[config.mk]
export PLATFORM = asap7
export DESIGN_NAME = seg_scan_decoder
export DESIGN_NICKNAME = d
export VERILOG_FILES = /design/src/rtl/seg_scan_pkg.sv /design/src/rtl/seg_glyph_decode.sv /design/src/rtl/seg_scan_decoder.sv
export SDC_FILE = /design/constraint.sdc
export NUM_CORES = 1
export LEC_CHECK = 0
export ABC_AREA = 1
export BUFFER_PORTS_ARGS = -buffer_cell BUFx2_ASAP7_75t_R
export CELL_PAD_IN_SITES_DETAIL_PLACEMENT = 1
export CELL_PAD_IN_SITES_GLOBAL_PLACEMENT = 1
export CORE_UTILIZATION = 48
export CORNER = BC
export DETAILED_ROUTE_END_ITERATION = 16
export GPL_TIMING_DRIVEN = 1
export PLACE_DENSITY = 0.85
export SLEW_MARGIN = 20
export SYNTH_ARGS = -nofsm -noshare
export SYNTH_HDL_FRONTEND = slang
export SYNTH_SLANG_ARGS = --single-unit
export TNS_END_PERCENT = 50
[constraint.sdc]
# times in ps, capacitances in fF
create_clock -name clk -period 530 [get_ports clk]
set_input_delay 26.5 -clock clk [delete_from_list [all_inputs] [get_ports clk]]
set_output_delay 26.5 -clock clk [all_outputs]
set_load 0.5 [all_outputs]
[src/rtl/seg_scan_pkg.sv]
// rtl/seg_scan_pkg.sv - glyph constants and shared types for the seven-segment scan receiver
package seg_scan_pkg;

    typedef logic [6:0] seg_t;
    typedef logic [3:0] nibble_t;

    typedef enum logic {
        FRAME_EMPTY = 1'b0,
        FRAME_FULL  = 1'b1
    } frame_state_e;

    // Active-low glyphs, bit 0 = segment a .. bit 6 = segment g
    localparam seg_t SEG_BLANK = 7'h7F;
    localparam seg_t SEG_HEX_0 = 7'h40;
    localparam seg_t SEG_HEX_1 = 7'h79;
    localparam seg_t SEG_HEX_2 = 7'h24;
    localparam seg_t SEG_HEX_3 = 7'h30;
    localparam seg_t SEG_HEX_4 = 7'h19;
    localparam seg_t SEG_HEX_5 = 7'h12;
    localparam seg_t SEG_HEX_6 = 7'h02;
    localparam seg_t SEG_HEX_7 = 7'h78;
    localparam seg_t SEG_HEX_8 = 7'h00;
    localparam seg_t SEG_HEX_9 = 7'h10;
    localparam seg_t SEG_HEX_A = 7'h08;
    localparam seg_t SEG_HEX_B = 7'h03;
    localparam seg_t SEG_HEX_C = 7'h46;
    localparam seg_t SEG_HEX_D = 7'h21;
    localparam seg_t SEG_HEX_E = 7'h06;
    localparam seg_t SEG_HEX_F = 7'h0E;

endpackage

[src/rtl/seg_glyph_decode.sv]
// rtl/seg_glyph_decode.sv - combinational active-low glyph to hex nibble decoder
module seg_glyph_decode
    import seg_scan_pkg::*;
(
    input  logic [6:0] seg_i,
    output logic [3:0] val_o,
    output logic       blank_o,
    output logic       err_o
);

    always_comb begin
        val_o   = 4'h0;
        blank_o = 1'b0;
        err_o   = 1'b0;
        case (seg_i)
            SEG_HEX_0: val_o = 4'h0;
            SEG_HEX_1: val_o = 4'h1;
            SEG_HEX_2: val_o = 4'h2;
            SEG_HEX_3: val_o = 4'h3;
            SEG_HEX_4: val_o = 4'h4;
            SEG_HEX_5: val_o = 4'h5;
            SEG_HEX_6: val_o = 4'h6;
            SEG_HEX_7: val_o = 4'h7;
            SEG_HEX_8: val_o = 4'h8;
            SEG_HEX_9: val_o = 4'h9;
            SEG_HEX_A: val_o = 4'hA;
            SEG_HEX_B: val_o = 4'hB;
            SEG_HEX_C: val_o = 4'hC;
            SEG_HEX_D: val_o = 4'hD;
            SEG_HEX_E: val_o = 4'hE;
            SEG_HEX_F: val_o = 4'hF;
            SEG_BLANK: blank_o = 1'b1;
            default:   err_o = 1'b1;
        endcase
    end

endmodule

[src/rtl/seg_scan_decoder.sv]
// rtl/seg_scan_decoder.sv - stability-qualified seven-segment scan receiver with frame handshake
// Optional frame watchdog driving stale is built only with SEG_SCAN_TIMEOUT_EN.
module seg_scan_decoder
    import seg_scan_pkg::*;
#(
    parameter int NUM_DIGITS     = 8,
    parameter int STABLE_CYCLES  = 4,
    parameter int TIMEOUT_CYCLES = 4096
) (
    input  logic                    clk,
    input  logic                    reset_n,
    input  logic [6:0]              seg_n,
    input  logic [NUM_DIGITS-1:0]   dig_sel_n,
    input  logic                    frame_ready,
    output logic                    frame_valid,
    output logic [4*NUM_DIGITS-1:0] digit_val,
    output logic [NUM_DIGITS-1:0]   digit_blank,
    output logic [NUM_DIGITS-1:0]   digit_err,
    output logic                    overrun,
    output logic                    stale
);

    localparam int CNT_W = $clog2(STABLE_CYCLES);
    localparam logic [CNT_W-1:0] CNT_MAX = CNT_W'(STABLE_CYCLES - 1);

    seg_t                    seg_s1_q, seg_s2_q;
    logic [NUM_DIGITS-1:0]   sel_s1_q, sel_s2_q;
    logic [6+NUM_DIGITS:0]   prev_q;
    logic [CNT_W-1:0]        cnt_q, cnt_d;
    logic                    dwell_q, dwell_d;
    logic [NUM_DIGITS-1:0]   seen_q, seen_d;
    logic [4*NUM_DIGITS-1:0] sh_val_q, sh_val_d, out_val_q, out_val_d;
    logic [NUM_DIGITS-1:0]   sh_blank_q, sh_blank_d, out_blank_q, out_blank_d;
    logic [NUM_DIGITS-1:0]   sh_err_q, sh_err_d, out_err_q, out_err_d;
    frame_state_e            state_q, state_d;
    logic                    overrun_q, overrun_d;

    logic [NUM_DIGITS-1:0]   sel_oh;
    logic                    match, capture, complete;
    nibble_t                 dec_val;
    logic                    dec_blank, dec_err;

    seg_glyph_decode u_decode (
        .seg_i   (seg_s2_q),
        .val_o   (dec_val),
        .blank_o (dec_blank),
        .err_o   (dec_err)
    );

    assign sel_oh = ~sel_s2_q;
    assign match  = ({seg_s2_q, sel_s2_q} == prev_q);

    // Counter saturates, so done_dwell is what limits a long dwell to one capture
    always_comb begin
        cnt_d   = '0;
        dwell_d = 1'b0;
        if (match) begin
            cnt_d   = (cnt_q == CNT_MAX) ? cnt_q : cnt_q + CNT_W'(1);
            dwell_d = dwell_q;
        end
        capture = (cnt_d == CNT_MAX) && $onehot(sel_oh) && !dwell_d;
        if (capture) begin
            dwell_d = 1'b1;
        end
    end

    // Completion looks at seen_d so a last-slot capture joins the frame it completes
    always_comb begin
        seen_d      = seen_q;
        sh_val_d    = sh_val_q;
        sh_blank_d  = sh_blank_q;
        sh_err_d    = sh_err_q;
        state_d     = state_q;
        out_val_d   = out_val_q;
        out_blank_d = out_blank_q;
        out_err_d   = out_err_q;
        overrun_d   = 1'b0;
        if (capture) begin
            seen_d = seen_q | sel_oh;
            for (int i = 0; i < NUM_DIGITS; i++) begin
                if (sel_oh[i]) begin
                    sh_val_d[4*i +: 4] = dec_val;
                    sh_blank_d[i]      = dec_blank;
                    sh_err_d[i]        = dec_err;
                end
            end
        end
        complete = &seen_d;
        if (state_q == FRAME_FULL && frame_ready) begin
            state_d = FRAME_EMPTY;
        end
        if (complete) begin
            seen_d = '0;
            if (state_q == FRAME_EMPTY || frame_ready) begin
                state_d     = FRAME_FULL;
                out_val_d   = sh_val_d;
                out_blank_d = sh_blank_d;
                out_err_d   = sh_err_d;
            end else begin
                overrun_d = 1'b1;
            end
        end
    end

    always_ff @(posedge clk or negedge reset_n) begin
        if (!reset_n) begin
            seg_s1_q    <= '0;
            seg_s2_q    <= '0;
            sel_s1_q    <= '0;
            sel_s2_q    <= '0;
            prev_q      <= '0;
            cnt_q       <= '0;
            dwell_q     <= 1'b0;
            seen_q      <= '0;
            sh_val_q    <= '0;
            sh_blank_q  <= '0;
            sh_err_q    <= '0;
            state_q     <= FRAME_EMPTY;
            out_val_q   <= '0;
            out_blank_q <= '0;
            out_err_q   <= '0;
            overrun_q   <= 1'b0;
        end else begin
            seg_s1_q    <= seg_n;
            seg_s2_q    <= seg_s1_q;
            sel_s1_q    <= dig_sel_n;
            sel_s2_q    <= sel_s1_q;
            prev_q      <= {seg_s2_q, sel_s2_q};
            cnt_q       <= cnt_d;
            dwell_q     <= dwell_d;
            seen_q      <= seen_d;
            sh_val_q    <= sh_val_d;
            sh_blank_q  <= sh_blank_d;
            sh_err_q    <= sh_err_d;
            state_q     <= state_d;
            out_val_q   <= out_val_d;
            out_blank_q <= out_blank_d;
            out_err_q   <= out_err_d;
            overrun_q   <= overrun_d;
        end
    end

    assign frame_valid = (state_q == FRAME_FULL);
    assign digit_val   = out_val_q;
    assign digit_blank = out_blank_q;
    assign digit_err   = out_err_q;
    assign overrun     = overrun_q;

`ifdef SEG_SCAN_TIMEOUT_EN
    localparam int WD_W = $clog2(TIMEOUT_CYCLES);
    logic [WD_W-1:0] wd_q;
    logic            stale_q;

    always_ff @(posedge clk or negedge reset_n) begin
        if (!reset_n) begin
            wd_q    <= '0;
            stale_q <= 1'b0;
        end else if (complete) begin
            wd_q    <= '0;
            stale_q <= 1'b0;
        end else if (wd_q == WD_W'(TIMEOUT_CYCLES - 1)) begin
            stale_q <= 1'b1;
        end else begin
            wd_q <= wd_q + WD_W'(1);
        end
    end

    assign stale = stale_q;
`else
    assign stale = 1'b0;
`endif

endmodule
# Word level (Yosys, flattened, before mapping)
# Cells that the tools add are included.
[op_classes]
addsub = 8
mux = 41
n_reduce_logical = 9
n_eq_ne = 20
bitwise = 3
[ops]
columns = ["cell", "count"]
rows = [
  ["case mux 4 bit (15 select lines)", 1],
  ["== test 7 bit, second input constant", 5],
  ["two-way mux 32 bit", 1],
  ["two-way mux 4 bit", 8],
  ["two-way mux 8 bit", 4],
  ["two-way mux 1 bit", 25],
  ["== test 7 x 5 -> 1 bit, second input constant", 3],
  ["== test 7 x 6 -> 1 bit, second input constant", 3],
  ["OR reduction 17 bit", 1],
  ["== test 15 bit", 1],
  ["== test 7 x 2 -> 1 bit, second input constant", 2],
  ["== test 7 x 4 -> 1 bit, second input constant", 2],
  ["AND reduction 9 bit", 1],
  ["adder 1 x 1 -> 2 bit", 4],
  ["inverter 8 bit", 1],
  ["bitwise OR 8 bit", 1],
  ["AND reduction 8 bit", 1],
  ["== test 7 x 3 -> 1 bit, second input constant", 1],
  ["logical NOT 7 bit", 1],
  ["adder 2 x 2 -> 3 bit", 2],
  ["adder 3 x 3 -> 4 bit", 1],
  ["== test 2 bit, second input constant", 2],
  ["== test 4 x 1 -> 1 bit, second input constant", 1],
  ["two-way mux 2 bit", 2],
  ["5 further kinds", 7],
]
[totals]
ff_bits = 154
out_inout_bits = 51
input_bits = 18

# Depth between registers and ports, before layout
# Gate-level depths: netlist of the first run.
[logic_depth]
depth_word = 10
mapped_depth = 17
ltp_nobuf = 15

# Modules after synthesis
# A second synthesis of the first run with hierarchy kept.
[hier_totals]
hier_cells = 728
hier_area_um2 = 119.425
[modules_own_cells]
columns = ["mod", "seq_area_each_um2", "cells_each", "area_each_um2", "n_inst"]
rows = [
  ["seg_scan_decoder", 58.378, 657, 111.552, 1],
  ["seg_glyph_decode", 0.000, 71, 7.873, 1],
]

# Least setup slack after synthesis of the first run
# Ideal clock, no wire load.
[synth_timing]
path_type = "reg2reg"
start = "reg sel_s2_q[0]"
end = "reg out_val_q[23], in the netlist digit_val[23]"
arrival_time_ps = 402.3
slack_ps = 112.7
setup_time_ps = 15.0
stages_incl_launch_ff = 18
required_ps = 515.0
synth_period_minus_slack_ps = 417.3
path_cell_list = "DFFASRHQNx1 -> XOR2x2 -> FAx1 -> XOR2x2 -> FAx1 -> XNOR2x2 -> NOR2x1 -> NAND2x1 -> INVx1 -> NAND2x2 -> BUFx12f -> OAI21x1 -> NAND2x1 -> NOR2x1 -> NAND2x2 -> BUFx12f -> OAI21x1 -> NAND2x2"
[synth_via]
elab_chain_cells = 9
elab_cells_between_ends = 16
classes_between = "add/sub (3); eq/ne (3); mux (4); bitwise (2); reduce/logical (4)"
[synth_lines]
columns = ["item", "line", "text"]
rows = [
  ["from (decl)", "seg_scan_decoder.sv:27", "logic [NUM_DIGITS-1:0] sel_s1_q, sel_s2_q;"],
  ["from (signal assigned)", "seg_scan_decoder.sv:127", "sel_s2_q <= sel_s1_q;"],
  ["inverter 8 bit", "seg_scan_decoder.sv:50", "assign sel_oh = ~sel_s2_q;"],
  ["adder 1 x 1 -> 2 bit (implied by the code)", "seg_scan_decoder.sv:61", "capture = (cnt_d == CNT_MAX) && $onehot(sel_oh) && !dwell_d;"],
  ["adder 2 x 2 -> 3 bit (implied by the code)", "seg_scan_decoder.sv:61", ""],
  ["adder 3 x 3 -> 4 bit (implied by the code)", "seg_scan_decoder.sv:61", ""],
  ["== test 4 x 1 -> 1 bit", "seg_scan_decoder.sv:61", ""],
  ["logical AND 1 bit (2 in a row)", "seg_scan_decoder.sv:61", ""],
  ["two-way mux 8 bit", "seg_scan_decoder.sv:78", "if (capture) begin"],
  ["AND reduction 9 bit (no line)", "n/a", ""],
  ["to (signal assigned)", "seg_scan_decoder.sv:136", "out_val_q <= out_val_d;"],
  ["to (decl)", "seg_scan_decoder.sv:32", "logic [4*NUM_DIGITS-1:0] sh_val_q, sh_val_d, out_val_q, out_val_d;"],
]
# Parallel ways exist; a longest one is shown, timed or not.
# A chain may end at the register's enable or synchronous reset.

# Final worst setup path of the first run
[layout_timing]
start = "reg sel_s2_q[0]"
end = "reg out_val_q[28], in the netlist digit_val[28]"
# Same word-level chain as after synthesis.

==> impl_metrics.csv, run 1 <==
group,metric,value,unit
status,run_status,"finished with violations",
status,violations,"negative hold slack",
synth,netlist-cell-type-count,31,
detailed_routing,ant_nets,0,
floorplanning,die_h,17.3,um
detailed_routing,detail_route.vias_per_cell,6.24,
sta,timing_worst_slew_pin_value,225,ps
sta,whs,-4.71,ps
detailed_routing,routed_wirelength,2050,um
placed_design,place_congestion,0.538,
synth,synth-seq-area-share,0.517,
critical_path,worst_setup_path_start_kind,"flip-flop",
final_layout,antenna_cells,0,
synth,post_synth_inst_count,684,
clock_tree,cts_tree,"done",
floorplanning,start_util,0.488,
floorplanning,floorplan.die.width,17.3,um
final_layout,layout.area.seq,58.4,um^2
sta,timing.final.crit_share,0.934,
synth,synth.avg_cell_area,0.165,um^2
clock_tree,clock_sink_count,154,
synth,post-synth-top-area-fraction,0.517,
clock_tree,root_buffer,"BUFx4_ASAP7_75t_R",
sta,setup_violations,0,
grt,vias_in_the_first_global_route,6672,
critical_path,cp_max_fo,34,
critical_path,timing_worst_setup_path_type,"reg2reg",
critical_path,worst-endpoint-required,578,ps
synth,ys_ff_latch,154,
critical_path,worstPathArrival,543,ps
worst_hold_path,min_delay_path_class,"in2async",
detailed_routing,dr.first_iter.drc_count,193,
synth,yosysTopAreaCell,"DFFASRHQNx1_ASAP7_75t_R",
final_layout,drive_gt1_frac,0.284,
grt,grt_first_pass_wirelength,3380,um
sta,slew_headroom,0.298,
final_layout,mostFrequentLayoutCells,"154 x DFFASRHQNx1_ASAP7_75t_R, 154 x TIEHIx1_ASAP7_75t_R, 127 x BUFx2_ASAP7_75t_R",
pwr,static-leakage-power,64.2,nW
placed_design,port_buffer_count,67,
synth,yosys_warnings,1,
sta,finalHoldViolCount,4,
sta,unrepaired_setup_endpoints_after_global_routing,"false",
detailed_routing,vias,6757,
sta,upper_clock_frequency_limit,2.02,GHz
critical_path,timing.critical_path.to_type,"flip-flop",
grt,grt-ovfl-total,0,
final_layout,fin_nets,977,
final_layout,fillers,1567,
clock_tree,cts.reportedPaths.clkPinSlew,15,ps
placed_design,hpwl,1400,um
detailed_routing,drc_errors,0,
detailed_routing,drtPass1Iterations,2,
clock_tree,worstSkewPairLatency,63,ps
pwr,power_per_cell_area,5620,mW/mm^2
sta,fin_ws,35.0,ps
synth,synth_cell_area,113,um^2
clock_tree,cts_setup_buffers,0,
floorplanning,floorplan.die_area,300,um^2
clock_tree,cts_resized,0,
pwr,power.ir.vdd_worst,2.02,mV
final_layout,area_growth_syn_to_layout,19.5,%
floorplanning,core_region_area,231,um^2
job,timing.max_cap.violations,0,
sta,final.setup_skew,4.47,ps
grt,grt_usage,0.0867,
clock_tree,htree_num_levels,4,
clock_tree,numCtsBuffers,17,
clock_tree,cts.path.max_buffers,2,
floorplanning,io_pins,69,
sta,layout_min_cycle_time,495,ps
placed_design,pre_cts_ws,56.2,ps
detailed_routing,detail_route.wl_per_cell,1.89,um
grt,grt_start_max_net_pins,79,
sta,fin_setup_tns,0,ps
floorplanning,placement_rows,56,
critical_path,reg2reg_setup_slack,35,ps
synth,post_synth_main_area_contributors,"DFFASRHQNx1_ASAP7_75t_R 52%, NAND3x1_ASAP7_75t_R 7.2%, NAND2x2_ASAP7_75t_R 7.0%",
final_layout,multi_input_comb_area,45.6,um^2
sta,final-max-slew-violation-count,0,
==> flip-flops by register name (all words and copies together), names as in the netlist <==
name / cells
cnt_q: 2
digit_blank: 8
digit_err: 8
digit_val: 32
dwell_q: 1
frame_valid: 1
overrun: 1
prev_q: 15
seen_q: 8
seg_s1_q: 7
seg_s2_q: 7
sel_s1_q: 8
sel_s2_q: 8
sh_blank_q: 8
sh_err_q: 8
sh_val_q: 32
==> power breakdown <==
| part | total (mW) | internal (mW) | switching (mW) |
|---|---|---|---|
| Combinational | 0.0661 | 0.0251 | 0.0409 |
| Clock | 0.412 | 0.217 | 0.194 |
| Sequential | 0.280 | 0.274 | 0.00656 |
==> logic make-up (layout without fill, tap and decap cells) <==
logic type	count (synthesis)	in the layout	share of synthesized area
AO/OA/AOI/OAI	130	130	0.121
XOR/XNOR	18	18	0.0261
adder cells (fa/ha/maj)	2	2	0.00362
buffers and inverters	139	272	0.0791
flip-flops	154	154	0.517
other	2	155	0.000775
AND/OR/NAND/NOR	239	239	0.252
==> cell usage after synthesis, drive strengths merged <==
cell type  number
OAI22           1
NAND3          51
AND2            2
TIELO           1
AND5            1
AOI21           8
BUF            37
NOR2           82
AND3           10
NOR3            3
TIEHI           1
OAI21          58
OR4             4
NAND2          83
DFFASRHQN     154
AND4            3
FA              2
XOR2            5
AO21           41
XNOR2          13
OA21           22
INV           102
==> worst max-delay path, cell delays in order, from the launching register on <==
cell,delay [ps]
DFFASRHQNx1_ASAP7_75t_R,55
XOR2x2_ASAP7_75t_R,37
FAx1_ASAP7_75t_R,54
XOR2x2_ASAP7_75t_R,37
FAx1_ASAP7_75t_R,35
XNOR2x2_ASAP7_75t_R,25
NOR2x1_ASAP7_75t_R,11
NAND2x1_ASAP7_75t_R,17
INVx1_ASAP7_75t_R,13
NAND2x2_ASAP7_75t_R,41
OAI21x1_ASAP7_75t_R,14
NAND2x1_ASAP7_75t_R,13
NOR2x1_ASAP7_75t_R,13
NAND2x2_ASAP7_75t_R,18
BUFx6f_ASAP7_75t_R,21
OAI21x1_ASAP7_75t_R,20
NAND2x2_ASAP7_75t_R,13
==> routing by layer <==
layer | wire (um) | part of all wire | vias to the layer above | track usage
M5 | 40 | 0.020 | 0 | 0.0191
M2 | 757 | 0.37 | 3889 | 0.194
M7 | 0 | 0 | - | 0
M1 | - | - | 2515 | -
M3 | 1100 | 0.54 | 309 | 0.187
M6 | 0 | 0 | 0 | 0
M4 | 151 | 0.074 | 44 | 0.0236
==> timing repair <==
item,4_1_cts,5_1_grt
setup endpoints to repair,0,0
hold buffers,61,0
hold endpoints to repair,37,0
==> per-stage QoR <==
| step | hold WS, ps | instances | area (um^2) | total power [mW] | util |
|---|---|---|---|---|---|
| 2_1_floorplan | 9.60 | 837 | 120 | 0.328 | - |
| 6_report | -4.71 | 1082 | 135 | 0.758 | 0.584 |
| 3_3_place_gp | 27.5 | 989 | 125 | 0.341 | 0.539 |
| 4_1_cts | 3.93 | 1082 | 135 | 0.760 | 0.584 |
| 3_5_place_dp | 27.6 | 989 | 125 | 0.342 | 0.539 |
| 5_1_grt | 1.51 | 1082 | 135 | 0.780 | 0.584 |
==> cell type report <==
| cell class | count | share of cell area |
|---|---|---|
| sequential | 154 | 0.433 |
| multi-input combinational | 389 | 0.338 |
| timing repair buffer | 138 | 0.0771 |
| tie | 155 | 0.0503 |
| inverter | 102 | 0.0338 |
| clock buffer | 19 | 0.0280 |
| tap | 112 | 0.0242 |
| clock inverter | 13 | 0.0158 |
==> worst paths after layout <==
| kind | from | end | depth (start not counted) |
|---|---|---|---|
| max | sel_s2_q[0] | digit_val[28] | 16 |
| min | reset_n | sel_s1_q[5] | 2 |
| max reg2reg | sel_s2_q[0] | digit_val[28] | 16 |
| min reg2reg | seg_s1_q[3] | seg_s2_q[3] | 1 |
| max in group asynchronous | reset_n | sh_val_q[15] | 3 |
| min in group clk | dig_sel_n[4] | sel_s1_q[4] | 5 |
No activity file was read; power rests on OpenSTA's default activity.
==> inputs of run 2 (changes only) <==
Settings changed: BUFFER_PORTS_ARGS -buffer_cell BUFx2_ASAP7_75t_R to not set, DONT_BUFFER_PORTS set to 1, PLACE_DENSITY 0.85 to 0.82.
==> impl_metrics.csv, run 2 (synthesis results as in run 1) <==
group,metric,value,unit
clock_tree,hold_buffers,79,
final_layout,antenna_cells,0,
critical_path,worstPathArrival,531,ps
grt,grt_start_max_net_pins,148,
grt,grt_first_pass_wirelength,3330,um
pwr,power.ir.vdd_worst,2.34,mV
detailed_routing,ant_nets,0,
status,violations,"negative hold slack",
job,timing.max_cap.violations,0,
floorplanning,placement_rows,56,
final_layout,stdcell_count,1033,
placed_design,hpwl,1340,um
floorplanning,start_util,0.488,
placed_design,port_buffer_count,0,
critical_path,timing.critical_path.cells,"XOR2x2 > FAx1 > XOR2x2 > FAx1 > XNOR2x2 > NOR2x1 > NAND2x1 > INVx1 > NAND2x2 > OAI21x1 > NAND2x1 > NOR2x1 > NAND2x2 > BUFx6f > OAI21x1 > NAND2x2",
critical_path,cp_common_cell,"NAND2x2_ASAP7_75t_R",
floorplanning,floorplan.die_area,300,um^2
detailed_routing,vias,6617,
detailed_routing,detail_route.wl_per_cell,1.98,um
critical_path,worst-endpoint-required,578,ps
critical_path,worst_path_max_delay_cell,"DFFASRHQNx1_ASAP7_75t_R",
sta,slew_headroom,0.465,
placed_design,place_congestion,0.535,
floorplanning,die_h,17.3,um
grt,grt_usage,0.0859,
critical_path,cpPeakStageDelay,56,ps
sta,timing_worst_slew_pin_value,171,ps
detailed_routing,drc_errors,0,
worst_hold_path,min_delay_path_class,"in2async",
pwr,static-leakage-power,61.5,nW
clock_tree,cts.path.max_buffers,2,
critical_path,critPathBufInv,2,
grt,grt-ovfl-total,0,
floorplanning,core_region_area,231,um^2
detailed_routing,detail_route.vias_per_cell,6.41,
sta,finalHoldViolCount,1,
sta,setup_violations,0,
final_layout,fin_nets,928,
sta,timing.final.crit_share,0.912,
detailed_routing,drtPass1Iterations,4,
clock_tree,cts_setup_buffers,0,
pwr,power_per_cell_area,5710,mW/mm^2
grt,vias_in_the_first_global_route,6401,
critical_path,cp_max_fo,23,
critical_path,timing.critical_path.to_type,"flip-flop",
detailed_routing,routed_wirelength,2040,um
clock_tree,clock_sink_count,154,
final_layout,drive_gt1_frac,0.245,
floorplanning,floorplan.die.width,17.3,um
sta,upper_clock_frequency_limit,2.07,GHz
detailed_routing,dr.first_iter.drc_count,124,
sta,whs,-0.155,ps
sta,final-max-slew-violation-count,0,
clock_tree,root_buffer,"BUFx4_ASAP7_75t_R",
critical_path,worst_setup_path_start_kind,"flip-flop",
critical_path,timing_worst_setup_path_type,"reg2reg",
clock_tree,worstSkewPairLatency,64,ps
placed_design,dp.cells,920,
sta,layout_min_cycle_time,483,ps
final_layout,mostFrequentLayoutCells,"154 x DFFASRHQNx1_ASAP7_75t_R, 154 x TIEHIx1_ASAP7_75t_R, 95 x INVx1_ASAP7_75t_R",
floorplanning,io_pins,69,
critical_path,worst_path_dominant_cell_family,"simple AND/OR/NAND/NOR gates",
sta,unrepaired_setup_endpoints_after_global_routing,"false",
pwr,total_power,0.750,mW
clock_tree,htree_num_levels,4,
final_layout,area_growth_syn_to_layout,16.5,%
sta,final.setup_skew,4.67,ps
clock_tree,cts_tree,"done",
clock_tree,numCtsBuffers,17,
status,run_status,"finished with violations",
sta,fin_setup_tns,0,ps
clock_tree,cts.reportedPaths.clkPinSlew,14,ps
-- run 2: cell count changes in the layout (fill, tap and decap cells not counted) --
cell                      change
BUFx2_ASAP7_75t_R            -48
BUFx3_ASAP7_75t_R             -6
BUFx6f_ASAP7_75t_R            +3
CKINVDCx6p67_ASAP7_75t_R      -2
INVx5_ASAP7_75t_R             +2
BUFx16f_ASAP7_75t_R           +1
CKINVDCx5p33_ASAP7_75t_R      +1
INVx3_ASAP7_75t_R             -1
INVx4_ASAP7_75t_R             +1
-- run 2: path summary, 6_finish.rpt --
check,depth (start not counted),slack [ps],from,endpoint
worst max-delay path,16,47,sel_s2_q[0],digit_val[6]
worst min-delay path,4,-0.2,reset_n,sel_s1_q[0]
worst max register to register,16,47,sel_s2_q[0],digit_val[6]
worst min register to register,1,29,sel_s1_q[2],sel_s2_q[2]
max in group asynchronous,5,449,reset_n,digit_val[11]
min in group clk,5,8,seg_n[6],seg_s1_q[6]
-- run 2: worst reg2reg max path, stage by stage (launching register included) --
cell and delay (ps):
DFFASRHQNx1_ASAP7_75t_R 56, XOR2x2_ASAP7_75t_R 37, FAx1_ASAP7_75t_R 52, XOR2x2_ASAP7_75t_R 36
FAx1_ASAP7_75t_R 35, XNOR2x2_ASAP7_75t_R 25, NOR2x1_ASAP7_75t_R 11, NAND2x1_ASAP7_75t_R 18
INVx1_ASAP7_75t_R 13, NAND2x2_ASAP7_75t_R 40, OAI21x1_ASAP7_75t_R 21, NAND2x1_ASAP7_75t_R 13
NOR2x1_ASAP7_75t_R 13, NAND2x2_ASAP7_75t_R 35, BUFx6f_ASAP7_75t_R 33, OAI21x1_ASAP7_75t_R 18
NAND2x2_ASAP7_75t_R 12
-- run 2: power breakdown --
| part | leakage, nW | switching (mW) | total (mW) | internal (mW) |
|---|---|---|---|---|
| logic | 40.8 | 0.0410 | 0.0671 | 0.0261 |
| clock network | 4.48 | 0.193 | 0.402 | 0.209 |
| registers | 16.2 | 0.00671 | 0.280 | 0.274 |
-- run 2: metal layers --
metal  part of all wire  vias to the layer above  wire length [um]  global-route usage
M7                    0                        -                 0                   0
M6                    0                        0                 0                   0
M5                0.020                        0                41              0.0183
M4                0.083                       45               170              0.0265
M3                 0.52                      331              1070               0.179
M2                 0.37                     3824               761               0.197
M1                    -                     2417                 -                   -
-- run 2: per-stage QoR --
| step | util | area (um^2) | setup WS (ps) |
|---|---|---|---|
| floorplan | - | 120 | 113 |
| global placement | 0.518 | 120 | 61.9 |
| detailed placement | 0.518 | 120 | 56.0 |
| CTS | 0.567 | 131 | 50.9 |
| global route | 0.569 | 131 | 28.9 |
| finish | 0.569 | 131 | 46.7 |
-- run 2: area by class of cell --
| type | count | area [um^2] |
|---|---|---|
| repair buffers | 89 | 7.30 |
| clock buffers | 18 | 3.60 |
| well taps | 112 | 3.27 |
| inverters | 102 | 4.56 |
| tie cells | 155 | 6.78 |
| clock inverters | 14 | 1.97 |
| fillers | 1531 | 99.6 |
| multi-input cells | 389 | 45.6 |
| flip-flops and latches | 154 | 58.4 |
==> inputs of run 3 (changes only) <==
Settings changed: CORE_UTILIZATION 48 to 53, PLACE_DENSITY 0.82 to 0.88.
==> impl_metrics.csv, run 3 (synthesis results as in run 1) <==
group,metric,value,unit
status,run_status,"finished, final reports clean",
critical_path,worst-r2r-cell-count,16,
placed_design,dp.cells,910,
final_layout,fillers,1416,
final_layout,drive_gt1_frac,0.245,
floorplanning,io_pins,69,
critical_path,r2r_end,"digit_val[4]",
final_layout,area_growth_syn_to_layout,16.1,%
final_layout,stdcell_count,1026,
critical_path,worst-endpoint-required,576,ps
detailed_routing,drtPass1Iterations,3,
detailed_routing,vias,6599,
clock_tree,cts_tree,"done",
critical_path,reg2reg_setup_slack,35,ps
detailed_routing,ant_nets,0,
critical_path,worst_r2r_startpoint,"sel_s2_q[0]",
critical_path,timing.critical_path.cells,"XOR2x2 > FAx1 > XOR2x2 > FAx1 > XNOR2x2 > NOR2x1 > NAND2x1 > INVx1 > NAND2x2 > OAI21x1 > NAND2x1 > NOR2x1 > NAND2x2 > BUFx3 > OAI21x1 > NAND2x2",
clock_tree,cts_setup_buffers,0,
sta,unrepaired_setup_endpoints_after_global_routing,"false",
sta,slew_headroom,0.485,
sta,timing_worst_slew_pin_value,165,ps
critical_path,worstPathArrival,541,ps
pwr,static-leakage-power,62.4,nW
clock_tree,numCtsBuffers,17,
job,timing.max_cap.violations,0,
clock_tree,hold_buffers,79,
detailed_routing,detail_route.vias_per_cell,6.43,
sta,timing.final.crit_share,0.935,
floorplanning,floorplan.die_area,275,um^2
grt,grt_first_pass_wirelength,3340,um
pwr,power_per_cell_area,5870,mW/mm^2
grt,grt_start_max_net_pins,151,
critical_path,worst_path_max_delay_cell,"DFFASRHQNx1_ASAP7_75t_R",
sta,finalHoldViolCount,0,
detailed_routing,routed_wirelength,2080,um
sta,whs,0.238,ps
clock_tree,cts.path.max_buffers,2,
pwr,power.ir.vdd_worst,2.54,mV
sta,fin_setup_tns,0,ps
final_layout,design_area,131,um^2
critical_path,cp_max_fo,23,
detailed_routing,detail_route.wl_per_cell,2.02,um
final_layout,antenna_cells,0,
grt,grt_usage,0.0926,
placed_design,place_congestion,0.559,
critical_path,timing_worst_setup_path_type,"reg2reg",
clock_tree,clock_sink_count,154,
clock_tree,worstSkewPairLatency,62,ps
critical_path,worst_path_dominant_cell_family,"simple AND/OR/NAND/NOR gates",
sta,final-max-slew-violation-count,0,
floorplanning,placement_rows,53,
grt,grt-ovfl-total,0,
placed_design,pre_cts_ws,41.3,ps
placed_design,placed_instance_area,119,um^2
detailed_routing,dr.first_iter.drc_count,125,
grt,vias_in_the_first_global_route,6484,
final_layout,layout.core_utilization,0.631,
sta,fin_ws,34.7,ps
critical_path,cp_common_cell,"NAND2x2_ASAP7_75t_R",
pwr,total_power,0.769,mW
critical_path,worst_setup_path_start_kind,"flip-flop",
floorplanning,start_util,0.543,
floorplanning,die_h,16.6,um
sta,upper_clock_frequency_limit,2.02,GHz
sta,layout_min_cycle_time,495,ps
clock_tree,htree_num_levels,4,
critical_path,critPathBufInv,2,
critical_path,timing.critical_path.to_type,"flip-flop",
sta,setup_violations,0,
floorplanning,core_region_area,208,um^2
placed_design,hpwl,1370,um
clock_tree,root_buffer,"BUFx4_ASAP7_75t_R",
critical_path,cpPeakStageDelay,55,ps
sta,final.setup_skew,4.63,ps
detailed_routing,drc_errors,0,
floorplanning,floorplan.die.width,16.6,um
final_layout,fin_nets,927,
worst_hold_path,min_delay_path_class,"in2async",
final_layout,mostFrequentLayoutCells,"154 x DFFASRHQNx1_ASAP7_75t_R, 154 x TIEHIx1_ASAP7_75t_R, 95 x INVx1_ASAP7_75t_R",
clock_tree,cts.reportedPaths.clkPinSlew,14,ps
placed_design,port_buffer_count,0,
-- run 3: changes by cell type in the layout (fill, tap and decap cells not counted), sizes merged --
cell	delta
INV	-3
BUF	+5
CKINVDC	-3
-- run 3: how the worst max path moves through the flow --
stage / start / endpoint / slack [ps] / cells after the start
3_5_place_dp: sel_s2_q[0] / digit_val[4] / 41 / 16
6_report: sel_s2_q[0] / digit_val[4] / 35 / 16
2_1_floorplan: sel_s2_q[0] / digit_val[23] / 113 / 17
4_1_cts: sel_s2_q[0] / digit_val[4] / 37 / 16
3_3_place_gp: sel_s2_q[0] / digit_val[12] / 62 / 16
5_1_grt: sel_s2_q[0] / digit_val[4] / 18 / 16
-- run 3: layout make-up --
type                    instances  area [um^2]  share of cell area
inverters                     102         4.56              0.0348
repair buffers                 88         7.44              0.0567
clock inverters                 8        0.685             0.00523
flip-flops and latches        154         58.4               0.445
tie cells                     155         6.78              0.0517
multi-input cells             389         45.6               0.348
clock buffers                  24         4.56              0.0348
well taps                     106         3.09              0.0236
-- run 3: layer usage --
| layer | up-vias | GRT usage | part of all wire | routed length, um |
|---|---|---|---|---|
| M3 | 311 | 0.203 | 0.55 | 1140 |
| M4 | 47 | 0.0259 | 0.076 | 157 |
| M5 | 0 | 0.0211 | 0.020 | 41 |
| M7 | - | 0 | 0 | 0 |
| M1 | 2413 | - | - | - |
| M2 | 3828 | 0.201 | 0.35 | 734 |
| M6 | 0 | 0 | 0 | 0 |
-- run 3: tightest hold or removal path, delay by kind of cell --
| kind | cells | cell delay [ps] |
|---|---|---|
| buffers and inverters | 4 | 57 |
-- run 3: where the power goes --
part	switching [mW]	internal, mW	total (mW)
clock	0.175	0.246	0.420
combinational	0.0420	0.0262	0.0683
sequential	0.00669	0.274	0.281
total	0.223	0.546	0.769
